===== src/rtl/truth_table_extractor.sv =====
// ============================================================================
//  Module      : truth_table_extractor
//  Description : Sweeps a 3-input combinational gate through its eight input
//                rows, samples its output after a settle interval per row,
//                assembles the 8-bit truth-table code (row r -> code[7-r]) and
//                compares it against a latched expected code.
//  Revision    : 1.0 - initial release
// ============================================================================
`default_nettype none

module truth_table_extractor #(
    parameter int SETTLE_CYCLES = 4
) (
    input  logic       clk,
    input  logic       reset,
    input  logic       start,
    input  logic [7:0] expected,
    input  logic       dut_out,
    output logic       drive_in1,
    output logic       drive_in2,
    output logic       drive_in3,
    output logic       busy,
    output logic       done,
    output logic [7:0] code,
    output logic       match,
    output logic [2:0] first_fail_row
);

    localparam logic [1:0] ST_IDLE   = 2'd0;
    localparam logic [1:0] ST_SETTLE = 2'd1;
    localparam logic [1:0] ST_DONE   = 2'd2;

    // Counter value on which the current row is sampled
    localparam logic [7:0] LAST_CNT  = 8'(SETTLE_CYCLES - 1);

    logic [1:0] state;
    logic [1:0] state_next;
    logic [2:0] row;
    logic [7:0] settle_cnt;
    logic [7:0] shadow;
    logic [7:0] expected_q;

    logic       last_tick;
    logic       sweep_end;
    logic [7:0] sweep_code;
    logic [7:0] diff_bits;
    logic [2:0] fail_row;

    assign last_tick  = (state == ST_SETTLE) && (settle_cnt == LAST_CNT);
    assign sweep_end  = last_tick && (row == 3'd7);
    // Row 7 lands in bit 0 on the very edge the result is published, so the
    // final code takes that bit straight from dut_out rather than the shadow.
    assign sweep_code = {shadow[7:1], dut_out};
    assign diff_bits  = sweep_code ^ expected_q;

    // State register
    always_ff @(posedge clk) begin
        if (reset) begin
            state <= ST_IDLE;
        end else begin
            state <= state_next;
        end
    end

    // Next-state logic
    always_comb begin
        state_next = state;
        case (state)
            ST_IDLE:   if (start)     state_next = ST_SETTLE;
            ST_SETTLE: if (sweep_end) state_next = ST_DONE;
            ST_DONE:                  state_next = ST_IDLE;
            default:                  state_next = ST_IDLE;
        endcase
    end

    // Row/settle counters, expected latch and per-row sample capture
    always_ff @(posedge clk) begin
        if (reset) begin
            row        <= 3'd0;
            settle_cnt <= 8'd0;
            shadow     <= 8'd0;
            expected_q <= 8'd0;
        end else begin
            case (state)
                ST_IDLE: begin
                    if (start) begin
                        expected_q <= expected;
                        row        <= 3'd0;
                        settle_cnt <= 8'd0;
                    end
                end
                ST_SETTLE: begin
                    if (last_tick) begin
                        shadow[3'd7 - row] <= dut_out;
                        settle_cnt         <= 8'd0;
                        if (row != 3'd7) begin
                            row <= row + 3'd1;
                        end
                    end else begin
                        settle_cnt <= settle_cnt + 8'd1;
                    end
                end
                default: begin
                end
            endcase
        end
    end

    // Lowest row whose measured bit disagrees with the expected code
    always_comb begin
        fail_row = 3'd0;
        for (int r = 7; r >= 0; r--) begin
            if (diff_bits[3'(7 - r)]) begin
                fail_row = 3'(r);
            end
        end
    end

    // Published result, updated on the edge entering DONE and held afterwards
    always_ff @(posedge clk) begin
        if (reset) begin
            code           <= 8'h00;
            match          <= 1'b0;
            first_fail_row <= 3'd0;
        end else if (sweep_end) begin
            code           <= sweep_code;
            match          <= (diff_bits == 8'h00);
            first_fail_row <= fail_row;
        end
    end

    // Outputs decoded from the registered state and row
    always_comb begin
        busy      = (state == ST_SETTLE);
        done      = (state == ST_DONE);
        drive_in1 = 1'b0;
        drive_in2 = 1'b0;
        drive_in3 = 1'b0;
        if (state == ST_SETTLE) begin
            drive_in1 = row[2];
            drive_in2 = row[1];
            drive_in3 = row[0];
        end
    end

endmodule

`default_nettype wire


===== config.mk =====
export PLATFORM = asap7
export DESIGN_NAME = truth_table_extractor
export DESIGN_NICKNAME = d
export VERILOG_FILES = /design/src/rtl/truth_table_extractor.sv
export SDC_FILE = /design/constraint.sdc
export NUM_CORES = 1
export LEC_CHECK = 0
export BUFFER_PORTS_ARGS = -buffer_cell BUFx4_ASAP7_75t_R
export CORE_MARGIN = 1.5
export CORE_UTILIZATION = 53
export CORNER = BC
export DETAILED_ROUTE_END_ITERATION = 10
export PLACE_DENSITY = 0.79
export SETUP_SLACK_MARGIN = 40.0
export SLEW_MARGIN = 20
export SYNTH_ARGS = -nofsm -noshare
export SYNTH_HDL_FRONTEND = slang
export SYNTH_SLANG_ARGS = --single-unit

===== constraint.sdc =====
# times in ps, capacitances in fF
create_clock -name clk -period 190 [get_ports clk]
set_clock_uncertainty 15 [all_clocks]
set_input_delay 28.5 -clock clk [delete_from_list [all_inputs] [get_ports clk]]
set_output_delay 28.5 -clock clk [all_outputs]
set_load 0.5 [all_outputs]

Yosys cells after proc, flatten, opt, wreduce, memory -nomap -nowiden. Cells that the tools add are included.

Memory bits (read-only): 0. Memories kept: 0. Word-level logic and storage cells: 54. Input bits: 12. Output and inout port bits: 17. Bits in writable memories: 0. Register bits: 41. Bits in latches: 0.

Eq/ne operators: 9. Shift-type cells: 0. Divide/modulo/power cells: 0. Add/sub/neg operators: 3. Bitwise gates (word level): 1. Order comparisons: 2. $mul: 0. Mux-type cells: 20. Reduce and logical (&&, ||, !) cells: 11.

Operators by type and width (number): two-way mux 3 bit (7); two-way mux 8 bit (2); case mux 8 bit (2 select lines) (1); adder 8 x 1 -> 8 bit (second input constant) (1); bitwise mux 8 bit (1); == test 8 x 2 -> 1 bit (second input constant) (1); zero test 8 bit (1); AND reduction 2 bit (4); bitwise XOR 8 bit (1); inequality test 2 x 1 -> 1 bit (second input constant) (3); case mux 3 bit (2 select lines) (1); < comparator 3 x 4 -> 1 bit (second input constant) (1); two-way mux 1 bit (4); two-way mux 2 bit (2); case mux 2 bit (2 select lines) (1); AND reduction 4 bit (1); adder 3 x 1 -> 3 bit (second input constant) (1); demux 1 bit (select 3 bit) (1); == test 3 bit (second input constant) (1); >= comparator 3 x 1 -> 1 bit (second input constant) (1); logical AND 1 bit (3); inequality test 3 bit (second input constant) (1); subtractor 3 bit (first input constant) (1); == test 2 x 1 -> 1 bit (second input constant) (1); 4 further kinds (4).

Longest topological paths before layout. Gate-level depths: netlist of run 1.

Word-level depth: 6. Gate-level depth with buffers: 7. Gate-level depth less buffers: 5.

Worst setup path after synthesis of run 1. Ideal clock, no wire load.

Path type: reg2reg. Start point: register state[0]. End point: register row[1]. Library setup time: 15.1 ps. Arrival time: 170.4 ps. Clock period less this slack: 200.6 ps. Stages on the path, launching flop included: 7. Slack: -10.6 ps. Required time: 159.9 ps. Path buffers: 1. Cell sequence: DFFHQNx1 INVx4 NAND2x2 INVx1 BUFx2 AND4x1 OA31x2.

Cells in the longest elaborated chain, start to end: 4. Elaborated cells between the ends (all ways): 9. Classes of those cells: eq/ne: 4; mux: 1; reduce/logical: 4.

RTL lines: start, declared (line 36) `logic [1:0] state;`; start signal, assigned (line 61) `state <= state_next;`; == test 2 x 1 -> 1 bit (line 49, 84); logical AND 1 bit (line 49) `assign last_tick = (state == ST_SETTLE) && (settle_cnt == LAST_CNT);`; inequality test 2 x 1 -> 1 bit (no line); AND reduction 4 bit (no line); end signal, assigned (line 97) `row <= row + 3'd1;`; end, declared (line 38) `logic [2:0] row;`.

Several ways; a longest one is shown, not always the timed one. A chain may end at the register's enable or synchronous reset.

Worst setup path in the final report of run 1.
Start point: register state[0]. End point: output port drive_in2.

Cells in the longest elaborated chain, start to end: 2.

RTL lines: == test 2 x 1 -> 1 bit (line 139) `if (state == ST_SETTLE) begin`; two-way mux 1 bit (line 139); end, declared (line 20) `output logic drive_in2,`.

No other way between the ends.

==> results of run 1 <==
## where the power goes
group / switching (mW) / internal [mW] / total (mW)
clock network: 0.118 / 0.144 / 0.263
registers: 0.00682 / 0.323 / 0.330
logic: 0.0542 / 0.0657 / 0.120
total: 0.179 / 0.533 / 0.713
## state kept, by name, summed over array words and instances (netlist names)
signal / cells
first_fail_row: 3
code: 8
shadow: 7
match: 1
state: 2
settle_cnt: 8
row: 3
expected_q: 8
## routing by layer
metal  vias up  wire, um  track usage (%)
M4          54       131            2.816
M6           0         0                0
M5           2        29            2.657
M1        1067         -                -
M7           -         0                0
M3         306       447            18.30
M2        1557       339            21.30
## cell families (layout without fill, tap and decap cells)
logic type	count (synthesis)	count (layout)	synth area share (%)
DFF	40	40	36.63
buffers and inverters	48	149	9.570
and+or+nand+nor	78	82	25.82
AOI/OAI and AO/OA	57	57	22.94
xor gates and xnor gates	10	10	5.037
## final cells by class
class / count / area, um^2
clock inverters: 1 / 0.07290
multi-input cells: 149 / 20.21
flip-flops and latches: 40 / 11.71
repair inverters: 2 / 0.2187
inverters: 29 / 1.516
repair buffers: 110 / 11.87
well taps: 56 / 1.633
clock buffers: 7 / 1.035
fillers: 210 / 10.12
## what timing repair did
| action | 4_1_cts | 5_1_grt |
|---|---|---|
| setup buffers | 35 | 10 |
| endpoints found under the setup margin | 57 | 57 |
| gates cloned | 9 | 0 |
| hold buffers | 8 | 0 |
| pin swaps | 46 | 27 |
| hold endpoints to repair | 8 | 0 |
| resized for setup | 72 | 14 |
## cell usage in the layout, fill, tap and decap left out, types with 5 or more instances in the layout
cell,n
AND4x1,12
AND5x2,11
AO21x1,5
AOI211x1,11
BUFx2,14
BUFx3,50
BUFx4,11
BUFx4f,12
BUFx6f,26
DFFHQNx1,37
INVx1,21
NAND2x1,11
NOR2x1,7
OA211x2,22
OA21x2,8
OR3x1,5
OR5x1,8
XNOR2x2,8
## worst paths after layout
| check | startpoint | endpoint | slack [ps] | depth (start not counted) |
|---|---|---|---|---|
| max | state[0]$_SDFFE_PP0P_ | drive_in2 | -7 | 4 |
| min | expected[7] | expected_q[7]$_SDFFE_PP0P_ | 7 | 3 |
| max reg2reg | state[0]$_SDFFE_PP0P_ | row[1]$_SDFFE_PP0P_ | -5 | 6 |
| min reg2reg | shadow[4]$_SDFFE_PP0P_ | shadow[4]$_SDFFE_PP0P_ | 32 | 1 |
## per-stage QoR
stage                     setup WS (ps)  instance area (um^2)  hold WS [ps]
after floorplan                  -1.990                 32.57         23.98
after global placement            1.426                 37.67         25.19
after detailed placement         0.1851                 37.67         25.15
after CTS                        -3.819                 46.19         7.165
after global routing             -11.32                 48.26         4.822
final                            -6.948                 48.26         6.506
## synth_stat cells, drive strengths merged
cell type	number	share of area (%)
OA21	8	2.6
AND3	6	2.0
AOI21	3	1.1
OA211	22	8.1
NAND2	13	3.8
DFFHQN	40	37
OA31	3	2.1
OR5	8	2.9
NAND3	1	0.50
AOI211	11	6.0
NOR3	1	0.50
OAI21	4	1.5
INV	29	4.2
OR4	3	1.0
OR2	2	0.64
NOR2	8	2.2
AND2	3	0.82
AO21	6	1.6
XNOR2	8	4.0
AND4	13	4.2
AND5	13	5.3
OR3	7	1.9
BUF	19	5.4
XOR2	2	1.0
## critical path, stage by stage (launching register included)
cell and delay (ps):
DFFHQNx2 53, INVx4 11, BUFx6f 14, AND3x4 21, BUFx6f 11
==> summary.md, run 1 <==
| Metric | Value |
|---|---|
| Outcome | finished with violations |
| Violated checks | negative setup slack |
| Leak | 37.51 nW |
| CTS Buffer Depth | 2 |
| DP Cell Count | 324 |
| CTS tree | built |
| Area grow syn2layout | 51.56% |
| Total CTS buffers | 5 |
| Crit Path Max Fanout | 4 |
| Critical Path RT | 147 ps |
| Placeable Area | 58.38 um^2 |
| Fmax | 5.077 GHz |
| Final Power | 0.7125 mW |
| Die Y-Extent | 10.75 um |
| Max-Cap Viols | 0 |
| Pre-Repair DR Iteration Count | 4 |
| CTS Root Buffer Type | BUFx2 |
| Critical path data arrival time | 153 ps |
| Final setup fails | 21 |
| Crit end category | output pin |
| Total grt overflow | 0 |
| Setup CP Type | reg -> out |
| Proportion of layout cells with a drive suffix above 1 | 60.65% |
| Routed Antenna Nets | 0 |
| Final hold viol count | 0 |
| Total GRT Usage | 9.287% |
| N_diodes | 0 |
| Yosys reg bits | 40 |
| DRC | 0 |
| Initial drt markers | 65 |
| Syn Nets | 245 |
| Vias in the first global route | 2531 |
| RSZ-0062 raised after global routing | true |
| Routed wire length | 948 um |
| Cell area power density | 14760 nW/um^2 |
| DR WL/cell | 2.406 um |
| Worst-path clk slew | 30 ps |
| Largest net degree at the start of global routing | 27 |
| HP Class | in -> reg |
| Vias per cell | 7.579 |
| Netlist cell types | 34 |
| I/O Pins | 29 |
| Yosys Warn Count | 1 |
| H-tree Lvls | 2 |
| Slew margin rel. | 85.16% |
| Worst slew pin tran | 47.47 ps |
| Clock latency on the worst-skew pair | 41 ps |
| Total Nets Final | 349 |
| Floorplan row count | 28 |
| Total negative slack | -67.42 ps |
| Final GP Congestion | 0.5085 |
| Fin. max-slew vios | 0 |
| DIE WIDTH | 10.75 um |
| Min cycle time layout | 196.9 ps |
| CP Launch Type | flop |
| Total number of vias | 2986 |
| Maximum VDD drop | 0.005999 V |
| First-pass GRT wire length | 1320 um |
| Full die area | 115.6 um^2 |
| Initial Util | 54.55% |
| Synth Instances | 233 |
| HPWL Detailed | 440.3 um |
| Setup WS post-layout | -6.948 ps |
| Input/output buffers | 28 |
| Syn_area_per_cell | 0.1367 um^2 |
| Final period util | 103.7% |
| Layout Utilization | 82.67% |
| Finished Layout Cells | 394 |
| Sink Count | 40 |
| Cell area after synthesis | 31.84 um^2 |
| Sequential area share after synthesis | 36.63% |
(Power assumes the default switching activity.)
==> run 2: changes to the inputs <==
==> constraint.sdc (replaced) <==
# times in ps, capacitances in fF
create_clock -name clk -period 170 [get_ports clk]
set_clock_uncertainty 15 [all_clocks]
set_input_delay 25.5 -clock clk [delete_from_list [all_inputs] [get_ports clk]]
set_output_delay 25.5 -clock clk [all_outputs]
set_load 0.5 [all_outputs]
==> summary.md, run 2 (synthesis results as in run 1) <==
| Metric | Value |
|---|---|
| CTS Root Buffer Type | BUFx2 (unchanged) |
| Crit Path Max Fanout | 11 (was 4) |
| Crit end category | output pin (unchanged) |
| Final GP Congestion | 0.5508 (was 0.5085) |
| RSZ-0062 raised after global routing | true (unchanged) |
| CP Launch Type | flop (unchanged) |
| I/O Pins | 29 (unchanged) |
| CP max-delay cell | DFFHQNx2 (unchanged) |
| DRC | 0 (unchanged) |
| Floorplan row count | 28 (unchanged) |
| Total grt overflow | 0 (unchanged) |
| Critical Path RT | 130 ps (was 147 ps) |
| Min cycle time layout | 196.9 ps |
| Total Nets Final | 371 (was 349) |
| R2r startpoint | state[0]$_SDFFE_PP0P_ (unchanged) |
| Commonest non-fill, non-tap cell in the layout | BUFx3 (unchanged) |
| Final hold viol count | 0 (unchanged) |
| Worst R2R Path Depth | 7 (was 6) |
| Routed M3 length | 511 um (was 447 um) |
| DR WL/cell | 2.392 um (was 2.406 um) |
| Commonest cells after routing, fill and taps aside | 72 x BUFx3, 36 x DFFHQNx1, 29 x BUFx6f (was 50 x BUFx3, 37 x DFFHQNx1, 26 x BUFx6f) |
| Leak | 39.33 nW (was 37.51 nW) |
| Hold depth | 3 (unchanged) |
| Final period util | 115.8% |
| Initial Util | 54.55% (unchanged) |
| Worst path max stage delay | 52 ps (was 53 ps) |
| Vias in the first global route | 2721 (was 2531) |
| Max-Cap Viols | 0 (unchanged) |
| Placeable Area | 58.38 um^2 (unchanged) |
| WP depth | 4 (unchanged) |
| Fmax | 5.079 GHz |
| Slew margin rel. | 84.88% (was 85.16%) |
| Maximum VDD drop | 0.005114 V (was 0.005999 V) |
| N_diodes | 0 (unchanged) |
| Placement Setup Slack | -21.13 ps (was 0.1851 ps) |
| Setup WS post-layout | -26.87 ps (was -6.948 ps) |
| Clock share of power | 37.3% (was 36.9%) |
| WP buf/inv | 3 (unchanged) |
| M4 wire length | 117 um (was 131 um) |
| Total CTS buffers | 5 (unchanged) |
| DIE WIDTH | 10.75 um (unchanged) |
| Clock latency on the worst-skew pair | 43 ps (was 41 ps) |
| Worst slew pin tran | 48.38 ps (was 47.47 ps) |
| CTS tree | built (unchanged) |
| Final Cell Area | 49.50 um^2 (was 48.26 um^2) |
| FF-to-FF setup slack | -25 ps (was -5 ps) |
| Sink Count | 40 (unchanged) |
| Routed wire length | 995 um (was 948 um) |
| Input/output buffers | 28 (unchanged) |
| Critical path data arrival time | 156 ps (was 153 ps) |
| Wl on M2 | 335 um (was 339 um) |
| Routed Antenna Nets | 0 (unchanged) |
| Area grow syn2layout | 55.45% (was 51.56%) |
| Placed inst area | 39.66 um^2 (was 37.67 um^2) |
| Sw frac | 25.54% (was 25.16%) |
| Sw power | 0.2051 mW (was 0.1792 mW) |
| Initial drt markers | 53 (was 65) |
| Critical register-to-register path endpoint | code[2]$_SDFFE_PP0P_ (was row[1]$_SDFFE_PP0P_) |
| HP Start | expected[7] (unchanged) |
| Combinational Power Share | 16.9% (was 16.8%) |
| Worst-path clk slew | 32 ps (was 30 ps) |
| Setup CP Type | reg -> out (unchanged) |
| Proportion of layout cells with a drive suffix above 1 | 62.22% (was 60.65%) |
| Die Y-Extent | 10.75 um (unchanged) |
| Biggest regs | code: 8 flops, expected_q: 8 flops, settle_cnt: 8 flops (unchanged) |
| Vias per cell | 7.327 (was 7.579) |
| Violated checks | negative setup slack (unchanged) |
| Outcome | finished with violations (unchanged) |
| Critical-path cell list | INVx4, NAND2x2, INVx5, BUFx6f (was INVx4, BUFx6f, AND3x4, BUFx6f) |
| Fill count | 202 (was 210) |
| CP top delay family | flip-flops (unchanged) |
| First-pass GRT wire length | 1390 um (was 1320 um) |
| Finished Layout Cells | 416 (was 394) |
| Int Pwr | 0.5979 mW (was 0.5332 mW) |
| Largest net degree at the start of global routing | 27 (unchanged) |
| Cell area power density | 16220 nW/um^2 (was 14760 nW/um^2) |
| H-tree Lvls | 2 (unchanged) |
| End of the worst hold path | expected_q[7]$_SDFFE_PP0P_ (unchanged) |
| CTS Buffer Depth | 2 (unchanged) |
| HPWL Detailed | 485.8 um (was 440.3 um) |
| HP Class | in -> reg (unchanged) |
| Critical Path Source | state[0]$_SDFFE_PP0P_ (unchanged) |
| Sequential power share | 45.8% (was 46.3%) |
| Full die area | 115.6 um^2 (unchanged) |
| Final setup fails | 43 (was 21) |
| Pre-Repair DR Iteration Count | 4 (unchanged) |
| Fin. max-slew vios | 0 (unchanged) |
| Total GRT Usage | 9.722% (was 9.287%) |
| DP Cell Count | 346 (was 324) |
| Total number of vias | 3048 (was 2986) |
## run 2: power groups by stage
stage               Clock [mW]  Sequential (mW)  Combinational (mW)
CTS                      0.292            0.368               0.124
global route             0.306            0.369               0.139
global placement             0            0.382              0.0958
detailed placement           0            0.382              0.0967
finish                   0.299            0.368               0.136
floorplan                    0            0.383              0.0735
## run 2: layout make-up
| class | count | area (um^2) | share of cell area [%] |
|---|---|---|---|
| Clock buffer | 7 | 1.035 | 2.091 |
| Clock inverter | 1 | 0.07290 | 0.1473 |
| Inverter | 29 | 1.560 | 3.152 |
| Multi-Input combinational cell | 148 | 19.55 | 39.50 |
| Sequential cell | 40 | 11.72 | 23.68 |
| Tap cell | 56 | 1.633 | 3.299 |
| Timing Repair Buffer | 134 | 13.82 | 27.92 |
| Timing Repair inverter | 1 | 0.1021 | 0.2062 |
## run 2: timing repair
item	4_1_cts	5_1_grt
cloned	7	1
setup endpoints to repair	57	57
hold buffers	8	0
pin swaps	33	26
setup buffers	36	10
hold endpoints to repair	8	0
gates resized for setup	59	22
## run 2: worst max-delay path by stage
stage,to,slack (ps)
floorplan,first_fail_row[0]$_SDFFE_PP0P_,-22
global placement,shadow[2]$_SDFFE_PP0P_,-19
detailed placement,shadow[3]$_SDFFE_PP0P_,-21
CTS,drive_in1,-22
global route,busy,-31
finish,busy,-27
## run 2: worst register-to-register path, delay by kind of cell, from the launching register on
kind	cells	stage delay (ps)
buffers and inverters	4	63
flip-flops	1	53
AND/OR/NAND/NOR	2	42
AO/OA/AOI/OAI	1	11
## run 2: through the flow
| step | hold WS (ps) | setup TNS, ps | total power [mW] | util (%) |
|---|---|---|---|---|
| after CTS | 3.846 | -520.6 | 0.7841 | 81.27 |
| after global routing | 0.6276 | -883.2 | 0.8134 | 84.79 |
| after floorplan | 21.21 | -399.3 | 0.4563 | - |
| after detailed placement | 25.13 | -463.7 | 0.4787 | 67.93 |
| final | 2.228 | -782.1 | 0.8031 | 84.79 |
| after global placement | 25.15 | -429.7 | 0.4777 | 67.93 |
## run 2: per-layer routing
layer | vias to the layer above | track usage, % | share of wire, %
M7 | - | 0 | 0
M6 | 0 | 0 | 0
M5 | 0 | 2.214 | 3.1
M4 | 47 | 2.389 | 12
M3 | 283 | 21.57 | 51
M2 | 1608 | 20.45 | 34
M1 | 1110 | - | -
